**config.mk**
```make
export PLATFORM = asap7
export DESIGN_NAME = sonic_rx_dma_sched
export DESIGN_NICKNAME = d
export VERILOG_FILES = /design/src/rtl/sonic_rx_dma_pkg.sv /design/src/rtl/sonic_irq_coalescer.sv /design/src/rtl/sonic_rx_dma_sched.sv
export SDC_FILE = /design/constraint.sdc
export NUM_CORES = 1
export LEC_CHECK = 0
export ABC_CLOCK_PERIOD_IN_PS = 870
export BUFFER_PORTS_ARGS = -buffer_cell BUFx2_ASAP7_75t_R
export CAP_MARGIN = 0
export CORE_UTILIZATION = 55
export CORNER = BC
export CTS_BUF_LIST = BUFx2_ASAP7_75t_R
export CTS_CLUSTER_SIZE = 40
export DETAILED_ROUTE_END_ITERATION = 8
export GPL_ROUTABILITY_DRIVEN = 0
export PLACE_DENSITY = 0.78
export SLEW_MARGIN = 20
export SYNTH_ARGS = -nofsm -noshare
export SYNTH_HDL_FRONTEND = slang
export SYNTH_SLANG_ARGS = --single-unit
```
**constraint.sdc**
```tcl
# times in ps, capacitances in fF
create_clock -name clock -period 870 [get_ports clock]
set_clock_uncertainty 15 [all_clocks]
set_input_delay 0 -clock clock [delete_from_list [all_inputs] [get_ports clock]]
set_output_delay 0 -clock clock [all_outputs]
set_load 0.5 [all_outputs]
```
**src/rtl/sonic_rx_dma_pkg.sv**
```systemverilog
`default_nettype none
// ============================================================================
// Module      : sonic_rx_dma_pkg
// Description : Shared types and helpers for the RX ring read-side DMA
//               scheduler: FSM state encoding, default geometry constants and
//               the modular ring-occupancy helper.
// Ports       : none (package)
// Revision    : 1.0 - initial release
// ============================================================================
package sonic_rx_dma_pkg;

  // Default ring geometry (word address width, pointers carry one extra wrap bit)
  localparam int unsigned DEF_ADDR_WIDTH     = 13;
  localparam int unsigned DEF_BURST_WORDS    = 32;
  localparam int unsigned DEF_TIMEOUT_CYCLES = 1024;
  localparam int unsigned DEF_IRQ_COALESCE   = 4;

  typedef enum logic [2:0] {
    ST_IDLE  = 3'd0,
    ST_REQ   = 3'd1,
    ST_XFER  = 3'd2,
    ST_DRAIN = 3'd3,
    ST_DONE  = 3'd4
  } sched_state_t;

  // Words available in the ring: (wptr - rptr) modulo 2^ptr_w.
  // Pointers are passed zero-extended to 32 bits; the caller truncates back.
  function automatic logic [31:0] ring_avail(input logic [31:0] wptr,
                                             input logic [31:0] rptr,
                                             input int unsigned ptr_w);
    logic [31:0] mask;
    mask = (ptr_w >= 32) ? 32'hFFFF_FFFF : ((32'd1 << ptr_w) - 32'd1);
    return (wptr - rptr) & mask;
  endfunction

endpackage : sonic_rx_dma_pkg
`default_nettype wire

```
**src/rtl/sonic_irq_coalescer.sv**
```systemverilog
`default_nettype none
// ============================================================================
// Module      : sonic_irq_coalescer
// Description : Counts completed DMA bursts and raises a one-cycle interrupt
//               every IRQ_COALESCE bursts, or immediately for a short
//               (timeout) burst. Either event clears the count.
// Ports       : clock       - DMA clock
//               reset_n     - asynchronous active-low reset
//               burst_end_i - one-cycle strobe, one cycle before burst done
//               short_i     - the ending burst was a timeout burst
//               irq_o       - registered interrupt pulse (aligned with done)
// Revision    : 1.0 - initial release
// ============================================================================
module sonic_irq_coalescer #(
  parameter int unsigned IRQ_COALESCE = 4
) (
  input  logic clock,
  input  logic reset_n,
  input  logic burst_end_i,
  input  logic short_i,
  output logic irq_o
);

  localparam int unsigned CNT_W = (IRQ_COALESCE > 1) ? $clog2(IRQ_COALESCE) : 1;
  localparam logic [CNT_W-1:0] C_LAST = CNT_W'(IRQ_COALESCE - 1);

  logic [CNT_W-1:0] count_q;
  logic             irq_q;

  // The strobe arrives in the DRAIN cycle so the registered pulse lands in
  // the same cycle as the scheduler's dma_done.
  always_ff @(posedge clock or negedge reset_n) begin
    if (!reset_n) begin
      count_q <= '0;
      irq_q   <= 1'b0;
    end else begin
      irq_q <= 1'b0;
      if (burst_end_i) begin
        if (short_i || (count_q == C_LAST)) begin
          irq_q   <= 1'b1;
          count_q <= '0;
        end else begin
          count_q <= count_q + 1'b1;
        end
      end
    end
  end

  assign irq_o = irq_q;

endmodule : sonic_irq_coalescer
`default_nettype wire

```
**src/rtl/sonic_rx_dma_sched.sv**
```systemverilog
`default_nettype none
// ============================================================================
// Module      : sonic_rx_dma_sched
// Description : Read-side scheduler for the RX circular buffer. Starts a DMA
//               burst on a full burst of data or after an idle timeout with
//               partial data, drives the buffer read port under sink
//               backpressure and raises coalesced interrupts.
// Ports       : clock/reset_n   - DMA clock, async active-low reset
//               enable          - port enabled
//               rx_ring_wptr    - clock-crossed ring write pointer
//               rd_address/rdreq- buffer read port
//               dma_req/dma_len - burst request and length (until dma_gnt)
//               dma_gnt         - single-cycle grant
//               dma_ready       - sink accepts a word next cycle
//               dma_valid       - buffer data_out valid (rdreq delayed by 1)
//               dma_done        - one-cycle burst-complete pulse
//               rx_ring_rptr    - current read pointer
//               irq             - coalesced interrupt pulse
//               overflow        - sticky writer-lapped-reader flag
// Revision    : 1.0 - initial release
// ============================================================================
module sonic_rx_dma_sched
  import sonic_rx_dma_pkg::*;
#(
  parameter int unsigned ADDR_WIDTH     = DEF_ADDR_WIDTH,
  parameter int unsigned BURST_WORDS    = DEF_BURST_WORDS,
  parameter int unsigned TIMEOUT_CYCLES = DEF_TIMEOUT_CYCLES,
  parameter int unsigned IRQ_COALESCE   = DEF_IRQ_COALESCE
) (
  input  logic                          clock,
  input  logic                          reset_n,
  input  logic                          enable,
  input  logic [ADDR_WIDTH:0]           rx_ring_wptr,
  output logic [ADDR_WIDTH-1:0]         rd_address,
  output logic                          rdreq,
  output logic                          dma_req,
  output logic [$clog2(BURST_WORDS):0]  dma_len,
  input  logic                          dma_gnt,
  input  logic                          dma_ready,
  output logic                          dma_valid,
  output logic                          dma_done,
  output logic [ADDR_WIDTH:0]           rx_ring_rptr,
  output logic                          irq,
  output logic                          overflow
);

  localparam int unsigned PTR_W = ADDR_WIDTH + 1;
  localparam int unsigned LEN_W = $clog2(BURST_WORDS) + 1;
  localparam int unsigned TMR_W = $clog2(TIMEOUT_CYCLES + 1);

  localparam logic [PTR_W-1:0] C_BURST_AV  = PTR_W'(BURST_WORDS);
  localparam logic [PTR_W-1:0] C_RING_SIZE = {1'b1, {ADDR_WIDTH{1'b0}}};
  localparam logic [LEN_W-1:0] C_BURST_LEN = LEN_W'(BURST_WORDS);
  localparam logic [TMR_W-1:0] C_TIMEOUT   = TMR_W'(TIMEOUT_CYCLES);

  sched_state_t     state_q;
  logic [PTR_W-1:0] rptr_q;
  logic [LEN_W-1:0] cnt_q;
  logic [TMR_W-1:0] timer_q;
  logic [LEN_W-1:0] dma_len_q;
  logic             dma_req_q;
  logic             short_q;
  logic             dma_valid_q;
  logic             dma_done_q;
  logic             overflow_q;

  logic [PTR_W-1:0] w_avail;
  logic             w_ovf_now;
  logic             w_blocked;
  logic             w_rdreq;
  logic             w_burst_end;
  logic             w_irq;

  assign w_avail   = PTR_W'(ring_avail(32'(rx_ring_wptr), 32'(rptr_q), PTR_W));
  assign w_ovf_now = (w_avail > C_RING_SIZE);
  // A lap seen this very cycle must already block a start, not just the flag
  assign w_blocked = overflow_q | w_ovf_now;
  // Read strobe follows the sink's ready directly so a stalled cycle issues nothing
  assign w_rdreq   = (state_q == ST_XFER) && dma_ready;
  assign w_burst_end = (state_q == ST_DRAIN);

  always_ff @(posedge clock or negedge reset_n) begin
    if (!reset_n) begin
      state_q     <= ST_IDLE;
      rptr_q      <= '0;
      cnt_q       <= '0;
      timer_q     <= '0;
      dma_len_q   <= '0;
      dma_req_q   <= 1'b0;
      short_q     <= 1'b0;
      dma_valid_q <= 1'b0;
      dma_done_q  <= 1'b0;
      overflow_q  <= 1'b0;
    end else begin
      dma_valid_q <= w_rdreq;
      dma_done_q  <= 1'b0;
      // Sticky; only the disabled-IDLE branch below can clear it
      if (w_ovf_now) begin
        overflow_q <= 1'b1;
      end

      case (state_q)
        ST_IDLE: begin
          if (!enable) begin
            // Disabled port: discard everything written so far
            rptr_q     <= rx_ring_wptr;
            overflow_q <= 1'b0;
            timer_q    <= '0;
          end else if (w_blocked) begin
            timer_q <= '0;
          end else if (w_avail >= C_BURST_AV) begin
            state_q   <= ST_REQ;
            dma_req_q <= 1'b1;
            dma_len_q <= C_BURST_LEN;
            short_q   <= 1'b0;
            timer_q   <= '0;
          end else if (w_avail == '0) begin
            timer_q <= '0;
          end else if (timer_q == C_TIMEOUT) begin
            // Partial data has waited long enough; avail < BURST fits dma_len
            state_q   <= ST_REQ;
            dma_req_q <= 1'b1;
            dma_len_q <= LEN_W'(w_avail);
            short_q   <= 1'b1;
            timer_q   <= '0;
          end else begin
            timer_q <= timer_q + 1'b1;
          end
        end

        ST_REQ: begin
          if (dma_gnt) begin
            state_q   <= ST_XFER;
            dma_req_q <= 1'b0;
            cnt_q     <= dma_len_q;
          end
        end

        ST_XFER: begin
          if (dma_ready) begin
            rptr_q <= rptr_q + 1'b1;
            cnt_q  <= cnt_q - 1'b1;
            if (cnt_q == LEN_W'(1)) begin
              state_q <= ST_DRAIN;
            end
          end
        end

        ST_DRAIN: begin
          state_q    <= ST_DONE;
          dma_done_q <= 1'b1;
        end

        ST_DONE: begin
          state_q <= ST_IDLE;
        end

        default: begin
          state_q <= ST_IDLE;
        end
      endcase
    end
  end

  sonic_irq_coalescer #(
    .IRQ_COALESCE (IRQ_COALESCE)
  ) u_irq_coalescer (
    .clock       (clock),
    .reset_n     (reset_n),
    .burst_end_i (w_burst_end),
    .short_i     (short_q),
    .irq_o       (w_irq)
  );

  assign rd_address   = rptr_q[ADDR_WIDTH-1:0];
  assign rdreq        = w_rdreq;
  assign dma_req      = dma_req_q;
  assign dma_len      = dma_len_q;
  assign dma_valid    = dma_valid_q;
  assign dma_done     = dma_done_q;
  assign rx_ring_rptr = rptr_q;
  assign irq          = w_irq;
  assign overflow     = overflow_q;

endmodule : sonic_rx_dma_sched
`default_nettype wire

```
==> results.py, run 1 <==
metrics = {
    "die": {
        "core_area_um2": 102,
        "die_area_um2": 150,
        "io_pins": 58,
        "die_height_um": 12.3,
        "start_util_pct": 56.8,
        "die_width_um": 12.3,
        "num_rows": 37,
    },
    "synthesis": {
        "ys_ff_latch": 48,
        "synth_cell_types": 48,
        "yosysTopAreaCell": "DFFASRHQNx1",
        "synthCells": 443,
        "ys_async_sr_fraction_pct": 100,
        "synth_top_area_share_pct": 31.4,
        "synthTopCellsByArea": "DFFASRHQNx1 31%, AO21x1 7.0%, BUFx2 4.0%",
        "syn_avg_cell_area_um2": 0.131,
        "ys_seq_area_share_pct": 31.4,
        "yosys_warnings": 1,
        "syn_area_um2": 57.9,
        "ys.flop_type": "DFFASRHQNx1",
    },
    "critical_path": {
        "r2r_start": "rx_ring_rptr[1]",
        "path_class": "register to register",
        "reg2regPathDepth": 11,
        "worst-path-max-fanout": 19,
        "endpoint_kind": "register",
        "r2r_end": "timer_q[6]",
        "crit_path_start_kind": "register",
        "crit_arrival_ps": 405,
        "ff2ff_setup_slack_ps": 482,
        "cp_data_required_time_ps": 887,
    },
    "timing": {
        "fin_crit_sh_pct": 44.6,
        "setup_viol": 0,
        "hold_slack_ps": -0.484,
        "worst_pin_slew_ps": 226,
        "tns_ps": 0,
        "rsz0062_at_grt": "false",
        "setup_ws_ps": 482,
        "slew_violations": 0,
        "fmax_mhz": 2580,
        "hold_violations": 4,
        "fin_crit_ps": 388,
        "max_slew_margin_pct": 29.3,
    },
    "detailed_routing": {
        "ant_nets": 0,
        "post_drt_wl_per_cell_um": 1.74,
        "drtIter0Drc": 95,
        "vias": 4585,
        "routed_wl_mm": 1.14,
        "route.detailed.drc": 0,
        "first_pass_iters": 3,
        "vias_per_cell": 6.99,
    },
    "clocking": {
        "cts_buffers": 5,
        "cts_root_buf": "BUFx2",
        "clock-sinks": 48,
        "htreeDepth": 2,
        "path_clk_slew_ps": 38,
        "cts_tree": "done",
        "insertion_delay_ps": 45,
        "clock_path_buffers": 2,
        "cts_setup_buffers": 0,
    },
    "cells_and_area": {
        "layout-drive-gt1-share_pct": 41.8,
        "area_growth_pct": 18.4,
        "final_common_cell": "BUFx2",
        "instances_no_fill": 656,
        "diodes": 0,
        "layout_common_cells": "128 x BUFx2, 50 x INVx1, 48 x DFFASRHQNx1, 48 x TIEHIx1, 46 x AO21x1",
        "utilization_pct": 67.2,
        "fin_area_um2": 68.5,
        "fin_nets": 601,
    },
    "pwr": {
        "pwr-share-clk_pct": 6.7,
        "cellPowerDensity_nw_per_um2": 9200,
        "power_mw": 0.630,
        "p_int_mw": 0.349,
        "p_leak_nw": 36.1,
        "sw_frac_of_total_pct": 44.7,
        "power_frac_seq_pct": 25.1,
        "pwr-share-comb_pct": 68.2,
        "ir_drop_uv": 3220,
        "net-switching-power_mw": 0.282,
    },
    "global_route": {
        "grt_max_degree": 49,
        "grt_pass1_wl_mm": 1.92,
        "grt_overflow_total": 0,
        "grt_pass1_vias": 4322,
        "grtUsageTotal_pct": 9.42,
    },
    "placement": {
        "hpwlAfterDp_um": 820,
        "dpl_cell_area_um2": 63.1,
        "port-buffer-count": 57,
        "dp_cells": 582,
        "post-place-ws_ps": 493,
    },
    "status": {
        "violations": "negative hold slack",
        "status": "finished, violations left",
    },
    "hold_path": {
        "min_path_type": "input port to asynchronous set/reset pin",
    },
    "run": {
        "cap_viol_max_count": 0,
    },
}
==> layer usage <==
metal	global-route usage [%]	share of wire [%]	wire [um]	vias to the layer above
M6	0	0	0	0
M4	2.73	9.4	108	32
M5	1.91	2.7	31	0
M3	20.0	50	576	255
M7	0	0	0	-
M1	-	-	-	1778
M2	21.1	37	428	2520
==> kinds of logic (layout without fill, tap and decap cells) <==
group	count (synthesis)	after routing	synth area share [%]
AOI/OAI and AO/OA	149	149	30.3
buffers and inverters	89	181	9.22
other	1	48	0.0756
DFF	48	48	31.4
adders and majority gates	2	2	0.579
xor gates and xnor gates	23	23	6.40
and+or+nand+nor	131	131	22.0
==> worst max-delay path by stage <==
| stage | start | to | slack, ps | cells past startpoint |
|---|---|---|---|---|
| 2_1_floorplan | rx_ring_rptr[1] | timer_q[4] | 518 | 12 |
| 3_3_place_gp | rx_ring_rptr[5] | timer_q[6] | 498 | 9 |
| 3_5_place_dp | rx_ring_rptr[5] | timer_q[6] | 493 | 9 |
| 4_1_cts | rx_ring_rptr[5] | timer_q[6] | 485 | 9 |
| 5_1_grt | rx_ring_rptr[1] | timer_q[6] | 473 | 11 |
| 6_report | rx_ring_rptr[1] | timer_q[6] | 482 | 11 |
==> critical path, stage by stage, from the launching register on <==
cell         delay [ps]
DFFASRHQNx1          63
INVx1                29
FAx1                 26
AO21x1               22
AO211x2              19
AND4x1               20
OR3x1                25
AOI221x1             14
AND5x2               39
AND5x2               51
AND5x1               33
AO21x2               13
==> state kept, by name, summed over array words and instances, names as in the netlist <==
signal                   count
cnt_q                        6
dma_done                     1
dma_len                      6
dma_req                      1
dma_valid                    1
overflow                     1
rx_ring_rptr                14
short_q                      1
state_q                      3
timer_q                     11
u_irq_coalescer.count_q      2
u_irq_coalescer.irq_o        1
==> power by group through the flow <==
stage	logic [mW]	clock network [mW]	registers, mW
after global routing	0.449	0.0449	0.162
after floorplan	0.384	0	0.135
after global placement	0.398	0	0.160
after CTS	0.429	0.0424	0.158
after detailed placement	0.403	0	0.160
final	0.430	0.0422	0.159
==> final cells by class <==
class	instances	area, um^2
tie	48	2.10
clock inverter	3	0.277
timing repair buffer	123	8.97
tap	74	2.16
inverter	50	2.19
sequential	48	18.2
multi-input combinational	305	34.3
fill	563	33.4
clock buffer	5	0.365
==> synthesized netlist by cell type (9+ instances only) <==
| cell | instances |
|---|---|
| AO21x1 | 46 |
| AO21x2 | 9 |
| OAI21x1 | 13 |
| OA21x2 | 18 |
| AND3x1 | 24 |
| AND2x2 | 20 |
| OAI22x1 | 9 |
| NAND2x1 | 12 |
| DFFASRHQNx1 | 48 |
| INVx1 | 50 |
| OR2x2 | 16 |
| AND4x1 | 11 |
| XOR2x2 | 14 |
| AOI21x1 | 9 |
| BUFx2 | 32 |
| AOI22x1 | 9 |
| OR3x1 | 22 |
==> what timing repair did <==
| item | in CTS | in global routing |
|---|---|---|
| hold buffers | 66 | 0 |
| hold endpoints to repair | 80 | 0 |
| gates resized for setup | 0 | 0 |
No activity file was read; power rests on OpenSTA's default activity.
==> inputs of run 2 (changes only) <==
- ABC_CLOCK_PERIOD_IN_PS: 870 -> 330
- CORE_UTILIZATION: 55 -> 54
- PLACE_DENSITY: 0.78 -> 0.8
- clock period: 870 -> 330 ps (I/O delays scaled with it)
==> results.py, run 2 (synthesis results as in run 1) <==
metrics = {
    "critical_path": {
        "crit_top_cell": "AND5x2",
        "path_buf_inv": 2,
        "endpoint_kind": "register",
        "crit_start": "rx_ring_rptr[1]",
        "worstSetupPathDepth": 11,
        "path_class": "register to register",
        "slowest_delay_ps": 56,
        "r2r_end": "timer_q[8]",
        "cp_data_required_time_ps": 346,
        "endpoint": "timer_q[8]",
        "slowest_stage": "DFFASRHQNx1",
        "crit_path_start_kind": "register",
        "crit_arrival_ps": 347,
        "ff2ff_setup_slack_ps": -2,
        "r2r_start": "rx_ring_rptr[1]",
        "crit_path_cell_trace": "BUFx3 > OA222x2 > OR3x2 > AO22x1 > OR4x1 > AOI221x1 > AND5x2 > AND5x2 > BUFx6f > AND4x1 > AO21x2",
        "reg2regPathDepth": 11,
        "worst-path-max-fanout": 9,
        "critical-path-top-delay-family": "simple AND/OR/NAND/NOR gates",
    },
    "cells_and_area": {
        "layout-drive-gt1-share_pct": 45.0,
        "diodes": 0,
        "area_growth_pct": 23.5,
        "final_common_cell": "BUFx2",
        "largest_register_ffs": 14,
        "fin_nets": 633,
        "fill_cells": 586,
        "seqCellArea_um2": 18.2,
        "fin_area_um2": 71.5,
        "multiInputGateArea_um2": 34.3,
        "layout_common_cells": "128 x BUFx2, 49 x INVx1, 48 x DFFASRHQNx1, 48 x TIEHIx1, 46 x AO21x1",
        "instances_no_fill": 690,
    },
    "detailed_routing": {
        "vias": 4808,
        "first_pass_iters": 4,
        "m2Wirelength_um": 443,
        "wl_m4_um": 114,
        "drtIter0Drc": 132,
        "vias_per_cell": 6.97,
        "m3_length_um": 627,
        "routed_wl_mm": 1.21,
        "post_drt_wl_per_cell_um": 1.76,
        "top_layer_used": "M5",
        "route.detailed.drc": 0,
        "ant_nets": 0,
    },
    "die": {
        "die_area_um2": 153,
        "num_rows": 38,
        "core_area_um2": 106,
        "die_width_um": 12.4,
        "io_pins": 58,
        "start_util_pct": 54.7,
        "die_height_um": 12.4,
    },
    "status": {
        "violations": "negative hold slack, negative setup slack",
        "status": "finished, violations left",
    },
    "pwr": {
        "p_leak_nw": 38.9,
        "ir_drop_uv": 7790,
        "cellPowerDensity_nw_per_um2": 24500,
    },
    "timing": {
        "setup_ws_ps": -1.65,
        "worst_pin_slew_ps": 167,
        "max_slew_margin_pct": 47.9,
        "hold_violations": 3,
        "fin_crit_sh_pct": 101,
        "tns_ps": -4.98,
        "fmax_mhz": 3020,
        "fin_crit_ps": 332,
        "slew_violations": 0,
        "hold_slack_ps": -3.27,
        "rsz0062_at_grt": "true",
        "setup_viol": 4,
    },
    "clocking": {
        "cts_tree": "done",
        "cts_buffers": 5,
        "cts_root_buf": "BUFx2",
        "clock-sinks": 48,
        "insertion_delay_ps": 45,
        "htreeDepth": 2,
        "path_clk_slew_ps": 39,
        "clock_path_buffers": 2,
    },
    "placement": {
        "dpl_cell_area_um2": 65.1,
        "dp_cells": 605,
        "post-place-ws_ps": 3.35,
        "port-buffer-count": 57,
        "hpwlAfterDp_um": 867,
    },
    "hold_path": {
        "min_path_type": "input port to asynchronous set/reset pin",
    },
    "global_route": {
        "grt_max_degree": 49,
        "grt_pass1_wl_mm": 2.01,
        "grt_pass1_vias": 4541,
        "grtUsageTotal_pct": 9.83,
        "grt_overflow_total": 0,
    },
    "run": {
        "cap_viol_max_count": 0,
    },
}
[run 2: power breakdown]
group / internal (mW) / leakage (nW) / total, mW / switching [mW]
Sequential: 0.296 / 5.38 / 0.378 / 0.0821
Combinational: 0.660 / 33.1 / 1.26 / 0.605
Clock: 0.0268 / 0.381 / 0.107 / 0.0807
[run 2: repair_timing]
item / CTS / global route
setup buffers: 5 / 6
endpoints found under the setup margin: 11 / 20
resized for setup: 0 / 1
pin swaps: 2 / 13
endpoints found under the hold margin: 79 / 0
hold buffers: 66 / 0
[run 2: through the flow]
step | utilization, % | power [mW] | hold slack (ps)
after floorplan | - | 1.37 | -31.9
after global placement | 61.5 | 1.53 | 4.08
after detailed placement | 61.5 | 1.54 | 5.35
after CTS | 67.0 | 1.72 | 2.16
after global routing | 67.5 | 1.81 | 1.02
final | 67.5 | 1.75 | -3.27
[run 2: worst register-to-register path, stage by stage, from the launching register on]
cell,delay [ps]
DFFASRHQNx1,56
BUFx3,19
OA222x2,19
OR3x2,30
AO22x1,22
OR4x1,30
AOI221x1,15
AND5x2,30
AND5x2,30
BUFx6f,17
AND4x1,21
AO21x2,13
[run 2: area by class of cell]
cell class / count / share of cell area [%]
clock buffers: 5 / 0.510
clock inverters: 3 / 0.326
inverters: 50 / 3.08
multi-input cells: 305 / 48.0
flip-flops and latches: 48 / 25.5
well taps: 76 / 3.10
tie cells: 48 / 2.94
repair buffers: 155 / 16.6
[run 2: how the worst min path moves through the flow]
stage,from,endpoint,slack [ps]
2_1_floorplan,reset_n,cnt_q[0],-32
3_3_place_gp,rx_ring_wptr[13],rx_ring_rptr[13],4
3_5_place_dp,rx_ring_wptr[13],rx_ring_rptr[13],5
4_1_cts,dma_ready,cnt_q[1],2
5_1_grt,reset_n,timer_q[10],1
6_report,reset_n,timer_q[9],-3
[run 2: metal layers]
metal / global-route usage (%) / vias to the layer above
M4: 2.57 / 40
M3: 21.1 / 264
M5: 1.67 / 0
M7: 0 / -
M6: 0 / 0
M2: 22.3 / 2663
M1: - / 1841
==> inputs of run 3 (changes only) <==
- CORE_UTILIZATION: 54 -> 40
- HOLD_SLACK_MARGIN: default -> 12.0
- PLACE_DENSITY: 0.8 -> default
==> results.py, run 3 (synthesis results as in run 1) <==
metrics = {
    "clocking": {
        "cts_tree": "done",
        "clock-sinks": 48,
        "path_clk_slew_ps": 38,
        "cts_buffers": 5,
        "clock_path_buffers": 2,
        "htreeDepth": 2,
        "insertion_delay_ps": 46,
        "cts_root_buf": "BUFx2",
    },
    "critical_path": {
        "worst-path-max-fanout": 8,
        "crit_path_cell_trace": "INVx2 > FAx1 > AO21x1 > AO211x2 > AND4x2 > OAI21x1 > AO222x2 > OR5x1 > AO22x2 > NAND2x2 > OA21x2",
        "reg2regPathDepth": 11,
        "slowest_delay_ps": 53,
        "path_class": "register to register",
        "r2r_start": "rx_ring_rptr[1]",
        "crit_start": "rx_ring_rptr[1]",
        "cp_data_required_time_ps": 347,
        "ff2ff_setup_slack_ps": -0.4,
        "crit_path_start_kind": "register",
        "r2r_end": "dma_len[2]",
        "endpoint_kind": "register",
        "crit_arrival_ps": 348,
        "slowest_stage": "DFFASRHQNx1",
    },
    "die": {
        "die_width_um": 14.0,
        "num_rows": 44,
        "die_height_um": 14.0,
        "start_util_pct": 40.6,
        "die_area_um2": 197,
        "io_pins": 58,
        "core_area_um2": 142,
    },
    "hold_path": {
        "min_path_cells": 8,
        "hp-start": "rx_ring_wptr[7]",
        "min_to": "rx_ring_rptr[7]",
        "min_path_type": "input port to register",
    },
    "pwr": {
        "p_leak_nw": 40.7,
        "ir_drop_uv": 5090,
        "cellPowerDensity_nw_per_um2": 23900,
        "power_mw": 1.77,
    },
    "detailed_routing": {
        "first_pass_iters": 4,
        "vias": 4814,
        "route.detailed.drc": 0,
        "wl_m4_um": 104,
        "drtIter0Drc": 80,
        "vias_per_cell": 6.59,
        "post_drt_wl_per_cell_um": 1.72,
        "m3_length_um": 632,
        "m2Wirelength_um": 497,
        "routed_wl_mm": 1.26,
        "ant_nets": 0,
    },
    "global_route": {
        "grtUsageTotal_pct": 7.96,
        "grt_max_degree": 49,
        "grt_pass1_wl_mm": 2.06,
        "grt_pass1_vias": 4538,
        "grt_overflow_total": 0,
    },
    "placement": {
        "dpl_cell_area_um2": 66.0,
        "port-buffer-count": 57,
        "post-place-ws_ps": 4.17,
        "hpwlAfterDp_um": 898,
    },
    "cells_and_area": {
        "fin_nets": 661,
        "layout-drive-gt1-share_pct": 47.7,
        "diodes": 0,
        "fill_cells": 795,
        "area_growth_pct": 28.0,
        "largest_register_ffs": 14,
        "fin_area_um2": 74.1,
        "layout_common_cells": "153 x BUFx2, 49 x INVx1, 48 x DFFASRHQNx1, 48 x TIEHIx1, 46 x AO21x1",
        "final_common_cell": "BUFx2",
    },
    "timing": {
        "fin_crit_sh_pct": 100,
        "rsz0062_at_grt": "true",
        "max_slew_margin_pct": 49.9,
        "slew_violations": 0,
        "fin_crit_ps": 330,
        "setup_viol": 1,
        "fmax_mhz": 3030,
        "setup_ws_ps": -0.354,
        "worst_pin_slew_ps": 160,
        "hold_violations": 0,
    },
    "status": {
        "status": "finished, violations left",
        "violations": "negative setup slack",
    },
    "run": {
        "cap_viol_max_count": 0,
    },
}
[run 3: cell types whose count changed in the layout (fill, tap and decap cells not counted)]
cell	before	now
BUFx4f	1	0
AO22x2	1	2
INVx2	2	1
BUFx6f	1	4
BUFx2	128	153
AND4x2	0	1
AO22x1	8	7
AND4x1	11	10
INVx4	0	1
BUFx3	30	31
[run 3: worst max-delay path, delay by kind of cell, from the launching register on]
family | cells | cell delay [ps]
compound gates | 6 | 133
fa+ha+maj | 1 | 23
buf+inv | 1 | 11
flops | 1 | 53
simple gates | 3 | 78
[run 3: worst max path at each step]
stage,endpoint,slack [ps],cells after the start
floorplan,timer_q[4],-4,12
CTS,timer_q[10],0.5,11
finish,dma_len[2],-0.4,11
detailed placement,dma_len[0],4,9
global placement,dma_len[0],5,9
global route,dma_len[2],-9,11
[run 3: area by class of cell]
cell class | count | area (um^2) | area share [%]
clock buffer | 5 | 0.365 | 0.492
clock inverter | 3 | 0.262 | 0.354
inverter | 50 | 2.20 | 2.97
multi-input combinational | 305 | 34.3 | 46.3
sequential | 48 | 18.2 | 24.6
tap | 88 | 2.57 | 3.46
tie | 48 | 2.10 | 2.83
timing repair buffer | 183 | 14.1 | 19.0
[run 3: power by group]
group	internal, mW	total [mW]	switching (mW)
logic	0.679	1.29	0.607
registers	0.296	0.377	0.0812
clock network	0.0277	0.109	0.0814
total	1.00	1.77	0.769
[run 3: what timing repair did]
action | 4_1_cts | 5_1_grt
resized for setup | 1 | 4
hold endpoints to repair | 80 | 0
setup buffers | 4 | 3
pin swaps | 8 | 24
gates cloned | 0 | 1
hold buffers | 91 | 0
endpoints found under the setup margin | 12 | 19
[run 3: per-stage QoR]
step,hold WS [ps],instances,utilization [%],setup TNS (ps)
2_1_floorplan,-31.9,490,-,-25.1
3_3_place_gp,4.07,623,46.4,0
3_5_place_dp,4.65,623,46.4,0
4_1_cts,12.7,726,51.7,0
5_1_grt,12.9,730,52.0,-86.3
6_report,14.7,730,52.0,-0.354
[run 3: routing by layer]
metal	GRT usage, %	vias up	share of wire (%)
M7	0	-	0
M5	1.34	0	1.7
M4	2.44	34	8.3
M6	0	0	0
M2	18.3	2666	40
M3	16.4	216	50
M1	-	1898	-
